$ cat src/rtl/router_pkg.sv
// Shared definitions for the parametrised N-to-1 packet-word router.
package router_pkg;

    // Default configuration: the original 4-port, 8-bit router with 4-word buffers.
    localparam int DEF_NPORTS = 4;
    localparam int DEF_DW     = 8;
    localparam int DEF_DEPTH  = 4;

    // Output-side FSM states.
    typedef enum logic {
        ST_IDLE = 1'b0,
        ST_HOLD = 1'b1
    } state_e;

    // Ceiling log2 that can be used in parameter expressions; clog2(1) = 0.
    function automatic int clog2(input int value);
        int result;
        int v;
        result = 0;
        v      = value - 1;
        while (v > 0) begin
            result = result + 1;
            v      = v >> 1;
        end
        return result;
    endfunction

endpackage : router_pkg

$ cat src/rtl/router_fifo.sv
// Per-port circular FIFO with show-ahead output (dout valid whenever ~empty).
module router_fifo
    import router_pkg::*;
#(
    parameter int DW    = DEF_DW,
    parameter int DEPTH = DEF_DEPTH
) (
    input  logic          clk,
    input  logic          rst,
    input  logic          push,
    input  logic [DW-1:0] din,
    input  logic          pop,
    output logic [DW-1:0] dout,
    output logic          full,
    output logic          empty
);

    localparam int AW = clog2(DEPTH);
    localparam int CW = AW + 1;

    logic [DW-1:0] mem_q [DEPTH];
    logic [AW-1:0] wr_ptr_q;
    logic [AW-1:0] rd_ptr_q;
    logic [CW-1:0] count_q;
    logic          do_push;
    logic          do_pop;

    // Full/empty decode from the registered count only, so ready never sees a same-cycle pop.
    assign full    = (count_q == CW'(DEPTH));
    assign empty   = (count_q == '0);
    assign do_push = push & ~full;
    assign do_pop  = pop & ~empty;
    assign dout    = mem_q[rd_ptr_q];

    // Storage array write port.
    // NOTE: the storage array has no reset; the count alone defines which entries are live,
    // and leaving it unreset lets it map onto plain RAM/register-file cells.
    always_ff @(posedge clk) begin
        if (do_push) begin
            mem_q[wr_ptr_q] <= din;
        end
    end

    // Pointer and occupancy bookkeeping; pointers wrap naturally since DEPTH is a power of two.
    // NOTE: sequential state is updated with non-blocking assignments so every register
    // samples pre-edge values regardless of statement order.
    always_ff @(posedge clk) begin
        if (rst) begin
            wr_ptr_q <= '0;
            rd_ptr_q <= '0;
            count_q  <= '0;
        end else begin
            if (do_push) begin
                wr_ptr_q <= wr_ptr_q + 1'b1;
            end
            if (do_pop) begin
                rd_ptr_q <= rd_ptr_q + 1'b1;
            end
            case ({do_push, do_pop})
                2'b10:   count_q <= count_q + 1'b1;
                2'b01:   count_q <= count_q - 1'b1;
                default: count_q <= count_q;
            endcase
        end
    end

endmodule : router_fifo

$ cat src/rtl/param_router.sv
// Parametrised N-port to 1 router: per-port FIFOs, round-robin arbiter and a
// two-state output FSM driving a valid/ack handshake to a single consumer.
module param_router
    import router_pkg::*;
#(
    parameter int NPORTS = DEF_NPORTS,
    parameter int DW     = DEF_DW,
    parameter int DEPTH  = DEF_DEPTH,
    parameter int SW     = (clog2(NPORTS) < 1) ? 1 : clog2(NPORTS)
) (
    input  logic                 clk,
    input  logic                 rst,
    input  logic [NPORTS*DW-1:0] inData,
    input  logic [NPORTS-1:0]    request,
    output logic [NPORTS-1:0]    ready,
    output logic [DW-1:0]        output_port,
    output logic                 out_valid,
    output logic [SW-1:0]        out_src,
    input  logic                 out_ack
);

    logic [NPORTS-1:0] fifo_full;
    logic [NPORTS-1:0] fifo_empty;
    logic [NPORTS-1:0] fifo_push;
    logic [NPORTS-1:0] fifo_pop;
    logic [DW-1:0]     fifo_dout [NPORTS];

    logic [SW-1:0]     rr_ptr_q;
    logic [SW-1:0]     rr_ptr_d;
    logic [SW-1:0]     grant_idx;
    logic              grant_valid;
    logic [SW:0]       cand_sum;
    logic [SW-1:0]     cand_idx;
    logic              do_pop;

    state_e            state_q;
    logic [DW-1:0]     out_data_q;
    logic [SW-1:0]     out_src_q;
    logic              out_valid_q;

    // Input acceptance: ready is held low during reset, and a word offered while not ready is dropped.
    assign ready     = ~fifo_full & {NPORTS{~rst}};
    assign fifo_push = request & ready;

    for (genvar g = 0; g < NPORTS; g++) begin : g_port
        router_fifo #(
            .DW    (DW),
            .DEPTH (DEPTH)
        ) u_fifo (
            .clk   (clk),
            .rst   (rst),
            .push  (fifo_push[g]),
            .din   (inData[g*DW +: DW]),
            .pop   (fifo_pop[g]),
            .dout  (fifo_dout[g]),
            .full  (fifo_full[g]),
            .empty (fifo_empty[g])
        );
    end

    // Round-robin search: first nonempty port starting at rr_ptr_q, wrapping past NPORTS-1.
    // NOTE: every variable gets a default at the top of the block so no path leaves it
    // unassigned and no latch is inferred.
    always_comb begin
        grant_valid = 1'b0;
        grant_idx   = '0;
        cand_sum    = '0;
        cand_idx    = '0;
        for (int k = 0; k < NPORTS; k++) begin
            cand_sum = {1'b0, rr_ptr_q} + (SW+1)'(k);
            if (cand_sum >= (SW+1)'(NPORTS)) begin
                cand_sum = cand_sum - (SW+1)'(NPORTS);
            end
            cand_idx = cand_sum[SW-1:0];
            if (!grant_valid && !fifo_empty[cand_idx]) begin
                grant_valid = 1'b1;
                grant_idx   = cand_idx;
            end
        end
    end

    // Pop the winner whenever the output register is free or being acknowledged this edge.
    always_comb begin
        do_pop   = grant_valid & ~rst & ((state_q == ST_IDLE) | out_ack);
        fifo_pop = '0;
        fifo_pop[grant_idx] = do_pop;
        rr_ptr_d = (grant_idx == SW'(NPORTS - 1)) ? '0 : grant_idx + 1'b1;
    end

    // Output FSM: IDLE waits for any buffered word, HOLD presents it until acknowledged.
    always_ff @(posedge clk) begin
        if (rst) begin
            state_q     <= ST_IDLE;
            out_valid_q <= 1'b0;
            out_data_q  <= '0;
            out_src_q   <= '0;
            rr_ptr_q    <= '0;
        end else begin
            case (state_q)
                ST_IDLE: begin
                    if (grant_valid) begin
                        out_data_q  <= fifo_dout[grant_idx];
                        out_src_q   <= grant_idx;
                        out_valid_q <= 1'b1;
                        rr_ptr_q    <= rr_ptr_d;
                        state_q     <= ST_HOLD;
                    end
                end
                ST_HOLD: begin
                    if (out_ack) begin
                        if (grant_valid) begin
                            out_data_q <= fifo_dout[grant_idx];
                            out_src_q  <= grant_idx;
                            rr_ptr_q   <= rr_ptr_d;
                        end else begin
                            out_valid_q <= 1'b0;
                            state_q     <= ST_IDLE;
                        end
                    end
                end
                default: begin
                    state_q     <= ST_IDLE;
                    out_valid_q <= 1'b0;
                end
            endcase
        end
    end

    assign output_port = out_data_q;
    assign out_src     = out_src_q;
    assign out_valid   = out_valid_q;

endmodule : param_router

$ cat config.mk
export PLATFORM = asap7
export DESIGN_NAME = param_router
export DESIGN_NICKNAME = d
export VERILOG_FILES = /design/src/rtl/router_pkg.sv /design/src/rtl/router_fifo.sv /design/src/rtl/param_router.sv
export SDC_FILE = /design/constraint.sdc
export NUM_CORES = 1
export LEC_CHECK = 0
export ABC_AREA = 1
export CORE_ASPECT_RATIO = 0.5
export CORE_MARGIN = 1
export CORE_UTILIZATION = 34
export CORNER = BC
export DETAILED_ROUTE_END_ITERATION = 7
export DONT_BUFFER_PORTS = 1
export PLACE_DENSITY_LB_ADDON = 0.05
export SYNTH_ARGS = -nofsm -noshare
export SYNTH_HDL_FRONTEND = slang
export SYNTH_SLANG_ARGS = --single-unit
export TNS_END_PERCENT = 50
$ cat constraint.sdc
# times in ps, capacitances in fF
create_clock -name clk -period 930 [get_ports clk]
set_clock_uncertainty 10 [all_clocks]
set_input_delay 93 -clock clk [delete_from_list [all_inputs] [get_ports clk]]
set_output_delay 93 -clock clk [all_outputs]
set_load 2 [all_outputs]
* After elaboration in Yosys (flattened, before gate mapping) *
Memory sizes are Yosys's and may differ from the RTL's. A register that Yosys moved wholly into a read port is not among the register bits.
Cells that the tools add are included.

storage, ports and cells
  register bits after elaboration = 42
  bits in writable memories = 128
  bits of input ports = 39
  output and inout port bits = 15
  word-level logic and storage cells = 178
  memories kept = 4

operators by class
  add/sub/neg operators = 24
  $lt $le $gt $ge = 11
  equal/unequal tests = 16
  multiplexer cells = 62
  bitwise gates (word level) = 26
  reduce and logical (&&, ||, !) cells = 18

memories
  memory                  words  width  rd ports  clocked after memory_dff  wr ports  RTL line           source
  g_port[0].u_fifo.mem_q  4      8      1         1                         1         router_fifo.sv:21  logic [DW-1:0] mem_q [DEPTH];
  g_port[1].u_fifo.mem_q  4      8      1         1                         1         router_fifo.sv:21
  g_port[2].u_fifo.mem_q  4      8      1         1                         1         router_fifo.sv:21
  g_port[3].u_fifo.mem_q  4      8      1         1                         1         router_fifo.sv:21

operator list
  kind                                                                          number
  2-bit two-way mux                                                             21
  8-bit two-way mux                                                             4
  3-bit one-hot mux with 2 select lines                                         4
  1-bit two-way mux                                                             22
  2-bit by 1-bit adder with 2-bit output, second input constant                 9
  8-bit binary-select mux with 2-bit select                                     1
  8-bit one-hot mux with 2 select lines                                         1
  2-bit by 3-bit less-than comparator with 1-bit output, second input constant  5
  3-bit by 1-bit adder with 3-bit output, second input constant                 4
  4-bit bitwise AND                                                             3
  3-bit equality test, second input constant                                    4
  3-bit >= comparator, second input constant                                    4
  3-bit logical NOT                                                             4
  3-bit by 1-bit subtractor with 3-bit output, second input constant            4
  1-bit bitwise AND                                                             10
  2-bit equality test, second input constant                                    5
  1-bit NOT                                                                     10
  1-bit binary-select mux with 2-bit select                                     4
  2-bit by 1-bit equality test with 1-bit output, second input constant         4
  2-bit one-hot mux with 2 select lines                                         2
  2-bit nonzero test                                                            4
  2-bit by 1-bit subtractor with 2-bit output, second input constant            4
  2-bit by 2-bit adder with 3-bit output, second input constant                 2
  2-bit != test, second input constant                                          3
  other kinds (11)                                                              19

* Depth between registers and ports, before layout *
Gate-level depths: netlist (run 1).

  word-level depth = 22
  mapped depth = 15
  depth with buffers taken out = 14

* Hierarchy *
Synthesis (run 1) repeated with hierarchy kept, for this count alone.

second synthesis, totals
  cell total of the unflattened synthesis = 1018
  area, all modules = 131.905 sq um

by module, submodules not included
  module                               instances  cells each  area each (sq um)  sequential area each (sq um)
  router_fifo at g_port[0].u_fifo ...  3          202         27.031             11.956
  router_fifo at g_port[2].u_fifo      1          213         28.154             11.956
  param_router                         1          199         22.657             4.082

* Worst setup path before layout (run 1) *
Ideal clock, no wire load.

  kind = reg-to-reg
  start point = register g_port[3].u_fifo.count_q[0]
  end point = register g_port[0].u_fifo.count_q[0]
  library setup time = 15.2 ps
  data arrival time = 283.2 ps
  data required time = 904.8 ps
  setup slack = 621.6 ps
  stages on the path, launching flop included = 14
  buffers on the path = 0
  period minus slack after synthesis = 308.4 ps
  cells stage by stage = DFFHQNx1 > NAND2x1 > OAI21x1 > AOI21x1 > NOR2x2 > NAND2x1 > INVx1 > OAI21x1 > OAI21x1 > NAND2x2 > NOR2x2 > XOR2x1 > XOR2x1 > NOR2x1

between the ends
  longest elaborated chain between the ends = 20
  elaborated cells between the ends (all ways) = 38
  classes of those cells = order compare: 2; eq/ne: 2; mux: 19; bitwise: 4; reduce/logical: 11

ends and longest elaborated chain
  what                                                                                                                                           RTL line            source
  from (decl)                                                                                                                                    router_fifo.sv:24   logic [CW-1:0] count_q;
  from (signal assigned)                                                                                                                         router_fifo.sv:60   2'b10: count_q <= count_q + 1'b1;
  from (signal assigned)                                                                                                                         router_fifo.sv:61   2'b01: count_q <= count_q - 1'b1;
  from (signal assigned)                                                                                                                         router_fifo.sv:62   default: count_q <= count_q;
  3-bit logical NOT *                                                                                                                            router_fifo.sv:30   assign empty = (count_q == '0);
  1-bit binary-select mux with 2-bit select                                                                                                      param_router.sv:75  if (!grant_valid && !fifo_empty[cand_idx]) begin
  1-bit two-way mux (implied by the code)                                                                                                        param_router.sv:75
  1-bit logical NOT                                                                                                                              param_router.sv:75
  1-bit logical AND                                                                                                                              param_router.sv:75
  1-bit two-way mux                                                                                                                              param_router.sv:75
  1-bit logical NOT                                                                                                                              param_router.sv:75
  1-bit logical AND                                                                                                                              param_router.sv:75
  (+4 left out)                                                                                                                                  --
  2-bit by 3-bit less-than comparator with 1-bit output (implied by the code) or 2-bit by 1-bit >= comparator with 1-bit output (tied branches)  param_router.sv:86  fifo_pop[grant_idx] = do_pop;
  1-bit logical AND (implied by the code)                                                                                                        param_router.sv:86
  1-bit two-way mux (implied by the code)                                                                                                        param_router.sv:86
  1-bit demux with 2-bit select                                                                                                                  param_router.sv:86
  4-bit bitwise AND (no line) *                                                                                                                  --
  1-bit bitwise AND *                                                                                                                            router_fifo.sv:32   assign do_pop = pop & ~empty;
  2-bit by 1-bit equality test with 1-bit output or 2-bit equality test (tied branches)                                                          router_fifo.sv:59   case ({do_push, do_pop})
  3-bit one-hot mux with 2 select lines or 2-bit nonzero test (tied branches)                                                                    --
  to (signal assigned)                                                                                                                           router_fifo.sv:60
  to (signal assigned)                                                                                                                           router_fifo.sv:61
  to (signal assigned)                                                                                                                           router_fifo.sv:62
  to (decl)                                                                                                                                      router_fifo.sv:24

Mark *: on every way between the ends. The rest lies on a longest branch, timed or not. The select of a mux whose other input is x is not followed.
A chain may end at the register's enable or synchronous reset.

==> results of run 1 <==
## cell type report
cell class | instances | area (um^2)
Fill cell | 1661 | 223
Clock inverter | 9 | 1.37
Clock buffer | 23 | 6.91
Multi-Input combinational cell | 662 | 61.7
Sequential cell | 178 | 51.9
Tap cell | 123 | 3.59
Inverter | 76 | 3.50
## worst max-delay path: cells and delay by family (launching register included)
| family | cells | cell delay (ps) |
|---|---|---|
| AO/OA/AOI/OAI | 3 | 72 |
| AND/OR/NAND/NOR | 7 | 128 |
| flip-flops | 1 | 67 |
| buffers and inverters | 4 | 80 |
## power groups by stage
stage / combinational, uW / clock (uW) / sequential (uW)
after global routing: 793 / 371 / 582
after floorplan: 692 / 0 / 562
final: 753 / 357 / 575
after detailed placement: 756 / 0 / 585
after global placement: 758 / 0 / 586
after CTS: 759 / 363 / 576
## cells by family after synthesis
family | count (synthesis) | synth area share, %
AND/OR/NAND/NOR | 280 | 21.5
buffers and inverters | 124 | 5.86
XOR/XNOR | 5 | 0.725
flip-flops | 178 | 43.0
AO/OA/AOI/OAI | 377 | 28.9
## state kept, by name, indices dropped and copies added, names as in the netlist, named ones only
name / flops
g_port.u_fifo.wr_ptr_q: 8
output_port: 8
g_port.u_fifo.mem_q: 128
state_q: 1
out_src: 2
g_port.u_fifo.rd_ptr_q: 8
out_valid: 1
rr_ptr_q: 2
g_port.u_fifo.count_q: 12
## cell usage in the layout (no fill, tap or decap), types with 2 or more instances in the layout
cell / n
AND2x2: 26
AND3x1: 35
AO21x1: 306
AOI21x1: 30
BUFx12: 5
BUFx16f: 16
DFFHQNx1: 178
INVx1: 69
INVx2: 5
INVx3: 2
INVx5: 3
INVx6: 3
NAND2x1: 30
NAND2x2: 5
NAND3x1: 4
NOR2x1: 164
NOR2x2: 9
NOR3x1: 4
OA211x2: 4
OA21x2: 14
OAI21x1: 21
OAI22x1: 2
OR2x2: 2
XOR2x1: 5
## how the worst max path moves through the flow
stage | start | endpoint | cells past startpoint
6_report | rr_ptr_q[0]$_SDFFE_PP0P_ | register | 14
5_1_grt | rr_ptr_q[0]$_SDFFE_PP0P_ | g_port[3].u_fifo.count_q[2]$_SDFFE_PP0P_ | 14
4_1_cts | rr_ptr_q[0]$_SDFFE_PP0P_ | register | 14
3_5_place_dp | rr_ptr_q[0]$_SDFFE_PP0P_ | g_port[3].u_fifo.count_q[2]$_SDFFE_PP0P_ | 14
3_3_place_gp | rr_ptr_q[0]$_SDFFE_PP0P_ | g_port[3].u_fifo.count_q[2]$_SDFFE_PP0P_ | 14
2_1_floorplan | g_port[3].u_fifo.count_q[0]$_SDFFE_PP0P_ | g_port[0].u_fifo.count_q[0]$_SDFFE_PP0P_ | 13
## metrics by stage
stage	area [um^2]	total power, uW	instances
CTS	129	1700	1071
global route	129	1750	1071
global placement	121	1340	1039
detailed placement	121	1340	1039
finish	129	1690	1071
floorplan	121	1250	964
## metal layers
metal | routed length (um) | global-route usage, % | up-vias
M6 | 0 | 0 | 0
M1 | - | - | 3139
M4 | 188 | 2.64 | 61
M3 | 1090 | 12.6 | 315
M2 | 1220 | 18.3 | 4197
M7 | 0 | 0 | -
M5 | 85 | 1.94 | 2
==> impl_metrics.tcl, run 1 <==
set metrics [dict create \
    rows 49 \
    reg2reg_from "rr_ptr_q[0]$_SDFFE_PP0P_" \
    drt-total-wl_um 2580 \
    root_buffer "BUFx8" \
    cp_slowest_stage_delay_ps 67 \
    place_ws_ps 551 \
    syn_nets 1003 \
    routedWlPerCell_um 2.41 \
    power_frac_clock_pct 21.2 \
    tightest_slew_ps 158 \
    grt_max_degree 29 \
    synthToLayoutAreaGrowth_pct 6.88 \
    drive_gt1_share_pct 10.4 \
    grt_remaining_overflow 0 \
    power_density_mw_per_mm2 13100 \
    drc 0 \
    initial_utilization_pct 34.3 \
    cts_tree "done" \
    finalCritPeriodShare_pct 40.7 \
    viasPerCell 7.20 \
    postRouteAntennaNets 0 \
    postSynthAreaPerCell_um2 0.125 \
    hold_class "in2reg" \
    hp-start "rst" \
    pwr-share-comb_pct 44.7 \
    synth_commonest_cells "AO21x1 (306), DFFHQNx1 (178), NOR2x1 (164)" \
    drt_iter0_drc 131 \
    h-tree-depth 4 \
    slew_viol_final 0 \
    period_needed_ps 379 \
    cp.required_ps 966 \
    clock_latency_ps 63 \
    layout.nets 974 \
    p_leak_uw 0.0773 \
    rsz0062_at_grt "no" \
    cts_setup_buffers 0 \
    synth-seq-cells 178 \
    crit_fanout 15 \
    max_freq_mhz 2640 \
    synthCells 964 \
    ys_types 24 \
    die_w_um 28.6 \
    netlist_area_um2 121 \
    clockBufferDepth 2 \
    synthArstFlopShare_pct 0 \
    path_cells "INVx4, OAI21x1, AOI21x1, NOR2x1, INVx1, NOR2x2, AOI21x1, NAND2x2, INVx5, NAND2x1, NOR2x1, INVx2, NAND2x1, AND3x1" \
    grt_pass1_vias 6886 \
    hold_depth 1 \
    die_y_um 15.3 \
    max_slew_margin_pct 50.7 \
    grt.total_usage_pct 7.24 \
    ff2ff_setup_slack_ps 551 \
    status "complete, no violations" \
    ys.flop_type "DFFHQNx1" \
    crit_arrival_ps 415 \
    grt_first_pass_wirelength_um 3870 \
    clock_sinks 178 \
    io_buffer_count 0 \
    p_sw_uw 651 \
    tns_ps 0 \
    die_area_um2 439 \
    start_kind "register" \
    fin_ws_ps 551 \
    synth_seq_area_share_pct 43.0 \
    fin_util_pct 36.7 \
    yosys.area.top_type "DFFHQNx1" \
    synth_area_leaders "DFFHQNx1 (43%), AO21x1 (22%), NOR2x1 (12%), AOI21x1 (2.9%), BUFx2 (2.8%)" \
    cts_resized 0 \
    ys_warn_count 1 \
    drt-pass1-iter-count 3 \
    critPathKind "reg2reg" \
    peakVddDrop_mv 3.02 \
    sw_frac_of_total_pct 38.6 \
    drv_cap 0 \
    clkTransAtPathRegs_ps 12 \
    p_int_uw 1030 \
    fp.coreArea_um2 351 \
    antenna_cells 0 \
    whs_endpoint "g_port[3].u_fifo.count_q[1]$_SDFFE_PP0P_" \
    io_pins 54 \
    hpwl_um 1770 \
    cts_made_buffers 17 \
    ff2ff_path_depth 14 \
    synth_top_cell_area_share_pct 43.0 \
    holdBufCountCts 0 \
    setup_viol_count_final 0 \
    synth_most_common_cell "AO21x1" \
    end_kind "register" \
    hold_violations 0 \
    dr_total_vias 7714 \
    slowest_stage "DFFHQNx1" \
    whs_ps 19.6 \
    place.gp.congestion 0.553 \
    p_seq_share_pct 34.1 \
]
Note: power is estimated with default switching activity, not from simulation.
==> run 2, diff against run 1 <==
--- a/config.mk
+++ b/config.mk
@@ -5,7 +5,7 @@
 export SDC_FILE = /design/constraint.sdc
 export NUM_CORES = 1
 export LEC_CHECK = 0
-export ABC_AREA = 1
+export ABC_AREA = 0
 export CORE_ASPECT_RATIO = 0.5
 export CORE_MARGIN = 1
 export CORE_UTILIZATION = 34
==> constraint.sdc (replaced) <==
# times in ps, capacitances in fF
create_clock -name clk -period 325 [get_ports clk]
set_clock_uncertainty 10 [all_clocks]
set_input_delay 32.5 -clock clk [delete_from_list [all_inputs] [get_ports clk]]
set_output_delay 32.5 -clock clk [all_outputs]
set_load 2 [all_outputs]
==> impl_metrics.tcl, run 2 <==
set metrics [dict create \
    critPathKind "reg2reg" \
    wl_m3_um 1180 \
    ff2ff_setup_slack_ps 59 \
    drc 0 \
    dr_total_vias 8715 \
    synth_seq_area_share_pct 41.7 \
    cts_setup_buffers 0 \
    reg2reg_from "g_port[0].u_fifo.count_q[0]$_SDFFE_PP0P_" \
    cp_slowest_stage_delay_ps 62 \
    io_pins 54 \
    fp.coreArea_um2 357 \
    netlist_area_um2 124 \
    place.gp.congestion 0.539 \
    p_leak_uw 0.0906 \
    setup_viol_count_final 0 \
    clock_latency_ps 64 \
    slew_viol_final 0 \
    power_density_mw_per_mm2 29900 \
    rsz0062_at_grt "no" \
    antenna_cells 0 \
    synth_commonest_cells "DFFHQNx1 (178), AO21x1 (155), NOR2x1 (119)" \
    route.m4.wl_um 133 \
    io_buffer_count 0 \
    ys_warn_count 1 \
    largest_reg_flops 128 \
    layout_commonest_cell "BUFx2" \
    rows 49 \
    syn_nets 1023 \
    grt_first_pass_wirelength_um 4100 \
    cts_made_buffers 17 \
    fillers 1811 \
    clockBufferDepth 2 \
    synth_area_leaders "DFFHQNx1 (42%), AO21x1 (11%), NOR2x1 (8.4%), NAND2x1 (5.3%), OA211x2 (5.2%)" \
    tns_ps 0 \
    hpwl_um 1780 \
    initial_utilization_pct 34.8 \
    ys.flop_type "DFFHQNx1" \
    max_freq_mhz 3760 \
    final_cells 1257 \
    multi_input_area_um2 62.6 \
    root_buffer "BUFx8" \
    peakVddDrop_mv 10.1 \
    reg_top3 "g_port.u_fifo.mem_q x128, g_port.u_fifo.count_q x12" \
    end_kind "register" \
    tightest_slew_ps 121 \
    h-tree-depth 4 \
    period_needed_ps 266 \
    path_cells "NAND2x1, OA21x2, AND2x2, AND3x1, NOR2x1, AO21x1, BUFx2" \
    regArea_um2 51.9 \
    drv_cap 0 \
    cts_resized 0 \
    postRouteAntennaNets 0 \
    clkTransAtPathRegs_ps 11 \
    grt_max_degree 33 \
    max_slew_margin_pct 62.1 \
    wirelength_m2_um 1290 \
    ys_types 33 \
    regMostFlops "g_port.u_fifo.mem_q" \
    synth-seq-cells 178 \
    clock_sinks 178 \
    drive_gt1_share_pct 34.1 \
    start_kind "register" \
    startpoint "g_port[0].u_fifo.count_q[0]$_SDFFE_PP0P_" \
    synth_top_cell_area_share_pct 41.7 \
    drt-pass1-iter-count 6 \
    drt_iter0_drc 150 \
    postSynthAreaPerCell_um2 0.126 \
    routedWlPerCell_um 2.13 \
    slowest_stage "AND3x1" \
    cp.required_ps 368 \
    yosys.area.top_type "DFFHQNx1" \
    hold_class "in2reg" \
    synthArstFlopShare_pct 0 \
    die_w_um 29.1 \
    final_cell_mix "BUFx2 (183), DFFHQNx1 (178), AO21x1 (155), NOR2x1 (119), INVx1 (96)" \
    grt_pass1_vias 7894 \
    grt.total_usage_pct 7.27 \
    hold_violations 0 \
    die_y_um 15.5 \
    finalCritPeriodShare_pct 81.8 \
    synth_most_common_cell "DFFHQNx1" \
    synthToLayoutAreaGrowth_pct 16.3 \
    grt_remaining_overflow 0 \
    r2r_end "g_port[0].u_fifo.mem_q[1][4]$_DFFE_PP_" \
    ff2ff_path_depth 7 \
    cp_num_buf_inv 1 \
    crit_fanout 16 \
    layout.nets 1160 \
    crit_family "simple AND/OR/NAND/NOR gates" \
    crit_arrival_ps 309 \
    cp.depth 7 \
    status "complete, no violations" \
    endpoint "g_port[0].u_fifo.mem_q[1][4]$_DFFE_PP_" \
    cts_tree "done" \
    drt-total-wl_um 2670 \
    die_area_um2 451 \
    synthCells 984 \
    viasPerCell 6.93 \
    dp.cells 1043 \
]
==> run 2: changes by cell type after synthesis, moves of 8 or more <==
cell,change
OR3x1,+26
AOI21x1,-20
NOR2x1,-45
OA211x2,+52
INVx1,+27
AO21x1,-151
NOR2x2,-9
AND4x1,+9
NAND2x1,+45
OA21x2,+28
BUFx3,+20
AO32x1,+8
XNOR2x2,+15
OR2x2,+12
==> run 2: what timing repair did <==
item	CTS	global route
hold endpoints to repair	149	0
endpoints found under the setup margin	0	0
hold buffers	182	0
==> run 2: area by class of cell <==
class | count | share of cell area, %
clock inverter | 5 | 0.332
multi-input combinational | 639 | 43.3
sequential | 178 | 35.9
timing repair buffer | 189 | 9.59
clock buffer | 27 | 5.57
tap | 123 | 2.48
inverter | 96 | 2.90
==> run 2: cell families (layout without fill, tap and decap cells) <==
kind of cell | count (synthesis) | in the layout | synth area share [%]
xor+xnor | 18 | 18 | 2.32
compound gates | 301 | 301 | 24.7
buf+inv | 167 | 317 | 7.98
flops | 178 | 178 | 41.7
simple gates | 320 | 320 | 23.3
==> run 2: through the flow <==
step | worst slack [ps] | area [um^2] | hold WS, ps | total power, uW | utilization [%]
floorplan | 92.5 | 124 | 26.1 | 3010 | -
global placement | 67.7 | 123 | 22.0 | 3120 | 34.4
detailed placement | 63.6 | 123 | 22.5 | 3130 | 34.4
CTS | 60.7 | 145 | 0.182 | 4350 | 40.5
global route | 48.2 | 145 | 0.408 | 4470 | 40.5
finish | 59.3 | 145 | 3.40 | 4330 | 40.5
==> run 2: worst min path at each step <==
| stage | from | endpoint | slack, ps | cells past startpoint |
|---|---|---|---|---|
| floorplan | inData[7] | g_port[0].u_fifo.mem_q[3][7]$_DFFE_PP_ | 26 | 1 |
| global placement | rst | g_port[0].u_fifo.wr_ptr_q[1]$_SDFFE_PP0P_ | 22 | 1 |
| detailed placement | rst | g_port[2].u_fifo.count_q[1]$_SDFFE_PP0P_ | 23 | 1 |
| CTS | inData[18] | g_port[2].u_fifo.mem_q[3][2]$_DFFE_PP_ | 0.2 | 4 |
| global route | inData[25] | g_port[3].u_fifo.mem_q[3][1]$_DFFE_PP_ | 0.4 | 4 |
| finish | inData[18] | g_port[2].u_fifo.mem_q[3][2]$_DFFE_PP_ | 3 | 4 |
==> run 2: worst reg2reg max path, stage delays in order (launching register included) <==
cell	delay (ps)
DFFHQNx1	55
NAND2x1	24
OA21x2	25
AND2x2	30
AND3x1	65
NOR2x1	19
AO21x1	18
BUFx2	13
==> run 2: report_power, final <==
group	switching, uW	total [uW]	leakage, uW	internal, uW
Combinational	748	1650	0.0555	903
Sequential	250	1580	0.0266	1330
Clock	377	1100	0.00847	724
Total	1370	4330	0.0906	2950
==> run 2: routing by layer <==
metal	vias to the layer above	part of all wire, %	track usage (%)
M7	-	0	0
M6	0	0	0
M5	0	2.6	1.83
M4	62	5.0	1.88
M3	308	44	13.4
M2	4780	48	18.5
M1	3565	-	-
==> run 3, diff against run 2 <==
--- a/config.mk
+++ b/config.mk
@@ -5,7 +5,7 @@
 export SDC_FILE = /design/constraint.sdc
 export NUM_CORES = 1
 export LEC_CHECK = 0
-export ABC_AREA = 0
+export ABC_AREA = 1
 export CORE_ASPECT_RATIO = 0.5
 export CORE_MARGIN = 1
 export CORE_UTILIZATION = 34
==> constraint.sdc (replaced) <==
# times in ps, capacitances in fF
create_clock -name clk -period 240 [get_ports clk]
set_clock_uncertainty 10 [all_clocks]
set_input_delay 24 -clock clk [delete_from_list [all_inputs] [get_ports clk]]
set_output_delay 24 -clock clk [all_outputs]
set_load 2 [all_outputs]
==> impl_metrics.tcl, run 3 (synthesis results as in run 1) <==
set metrics [dict create \
    clkTransAtPathRegs_ps 11 \
    hold_class "in2reg" \
    grt.total_usage_pct 7.77 \
    finalCritPeriodShare_pct 123 \
    final_cells 1376 \
    power.total_uw 7750 \
    cts_tree "done" \
    layout.nets 1279 \
    crit_fanout 8 \
    regMostFlops "g_port.u_fifo.mem_q" \
    die_y_um 15.3 \
    fp.coreArea_um2 351 \
    fin_ws_ps -54.7 \
    final_cell_mix "AO21x1 (305), BUFx2 (199), DFFHQNx1 (176), NOR2x1 (160), BUFx3 (89)" \
    p_int_uw 4890 \
    grt_first_pass_wirelength_um 4260 \
    drc 0 \
    dr_total_vias 8934 \
    rsz0062_at_grt "yes" \
    drt_iter0_drc 136 \
    grt_remaining_overflow 0 \
    power_density_mw_per_mm2 50200 \
    h-tree-depth 4 \
    place.gp.congestion 0.546 \
    max_slew_margin_pct 71.3 \
    placedInstanceArea_um2 129 \
    viasPerCell 6.49 \
    root_buffer "BUFx8" \
    peakVddDrop_mv 13.2 \
    initial_utilization_pct 34.3 \
    max_freq_mhz 3390 \
    grt_max_degree 29 \
    postRouteAntennaNets 0 \
    p_sw_uw 2860 \
    cts_made_buffers 17 \
    synthToLayoutAreaGrowth_pct 27.9 \
    die_w_um 28.6 \
    die_area_um2 439 \
    whs_ps -40.3 \
    drt-pass1-iter-count 4 \
    pwr-share-comb_pct 55.3 \
    slew_viol_final 0 \
    drive_gt1_share_pct 34.3 \
    layout_commonest_cell "AO21x1" \
    largest_reg_flops 128 \
    setup_viol_count_final 41 \
    tightest_slew_ps 91.8 \
    drt-total-wl_um 2720 \
    routedWlPerCell_um 1.98 \
    status "complete, but fails checks" \
    start_kind "register" \
    period_needed_ps 295 \
    hpwl_um 1830 \
    crit_arrival_ps 338 \
    violations "hold timing, setup timing" \
    end_kind "register" \
    rows 49 \
    clock_latency_ps 64 \
    drv_cap 0 \
    clockBufferDepth 2 \
    grt_pass1_vias 8460 \
    dp.cells 1128 \
    clock_sinks 178 \
    reg_top3 "g_port.u_fifo.mem_q x128, g_port.u_fifo.count_q x12" \
    critPathKind "reg2reg" \
    power_frac_clock_pct 16.8 \
    final_area_um2 154 \
    io_pins 54 \
    cp.required_ps 283 \
    io_buffer_count 0 \
    p_seq_share_pct 28.0 \
    antenna_cells 0 \
    sw_frac_of_total_pct 37.0 \
    holdBufCountCts 197 \
    hold_violations 23 \
    p_leak_uw 0.0992 \
]
run 3: cell types whose count changed in the layout (fill, tap and decap cells not counted), sizes merged, moves of 15 or more:
cell   delta
INV      -16
BUF     +112
AOI21    +20
OR3      -26
NOR2     +54
XNOR2    -15
OA211    -52
NAND2    -40
OA21     -28
AO21    +150
run 3: worst max-delay path, stage by stage (launching register included):
cell	delay, ps
DFFHQNx2	51
XOR2x1	26
INVx2	9
AOI21x1	16
NOR2x2	14
NAND2x2	21
NOR2x2	16
NAND2x1	14
OAI21x1	20
NAND2x2	19
BUFx6f	17
AO21x1	15
AND3x2	24
AOI21x1	9
run 3: layer usage:
| layer | wire length (um) | global-route usage [%] | up-vias |
|---|---|---|---|
| M1 | - | - | 3752 |
| M2 | 1320 | 19.9 | 4853 |
| M3 | 1210 | 14.4 | 263 |
| M4 | 119 | 1.67 | 66 |
| M5 | 68 | 2.00 | 0 |
| M6 | 0 | 0 | 0 |
| M7 | 0 | 0 | - |
run 3: cell type report:
class / instances / area, um^2
Tap cell: 123 / 3.59
Timing Repair Buffer: 303 / 24.7
Multi-Input combinational cell: 662 / 63.0
Inverter: 76 / 3.60
Timing Repair inverter: 2 / 0.131
Fill cell: 1839 / 197
Clock buffer: 25 / 6.59
Clock inverter: 7 / 0.729
Sequential cell: 178 / 51.9
run 3: path summary, 6_finish.rpt:
check,cells past startpoint,to,slack [ps],startpoint
min reg2reg,2,output_port[6]$_SDFFE_PP0P_,36,output_port[6]$_SDFFE_PP0P_
max reg2reg,13,output_port[3]$_SDFFE_PP0P_,-55,rr_ptr_q[0]$_SDFFE_PP0P_
min,1,g_port[1].u_fifo.count_q[1]$_SDFFE_PP0P_,-40,rst
max,13,output_port[3]$_SDFFE_PP0P_,-55,rr_ptr_q[0]$_SDFFE_PP0P_
run 3: timing repair:
action | 4_1_cts | 5_1_grt
gates cloned | 2 | 0
setup endpoints to repair | 41 | 55
gates resized for setup | 17 | 24
endpoints found under the hold margin | 163 | 23
setup buffers | 8 | 11
pin swaps | 24 | 45
run 3: power groups by stage:
stage                     clock, uW  combinational [uW]  sequential [uW]
after floorplan                   0                2710             2180
after global placement            0                3680             2200
after detailed placement          0                3690             2200
after CTS                      1320                4070             2170
after global routing           1350                4480             2190
final                          1300                4280             2170
run 3: through the flow:
stage	utilization, %	setup WS [ps]	setup TNS [ps]
finish	43.9	-54.7	-1887
global placement	36.8	-63.9	-2231
floorplan	-	-67.6	-2204
CTS	43.4	-55.2	-1900
global route	43.9	-67.4	-2427
detailed placement	36.8	-67.2	-2368
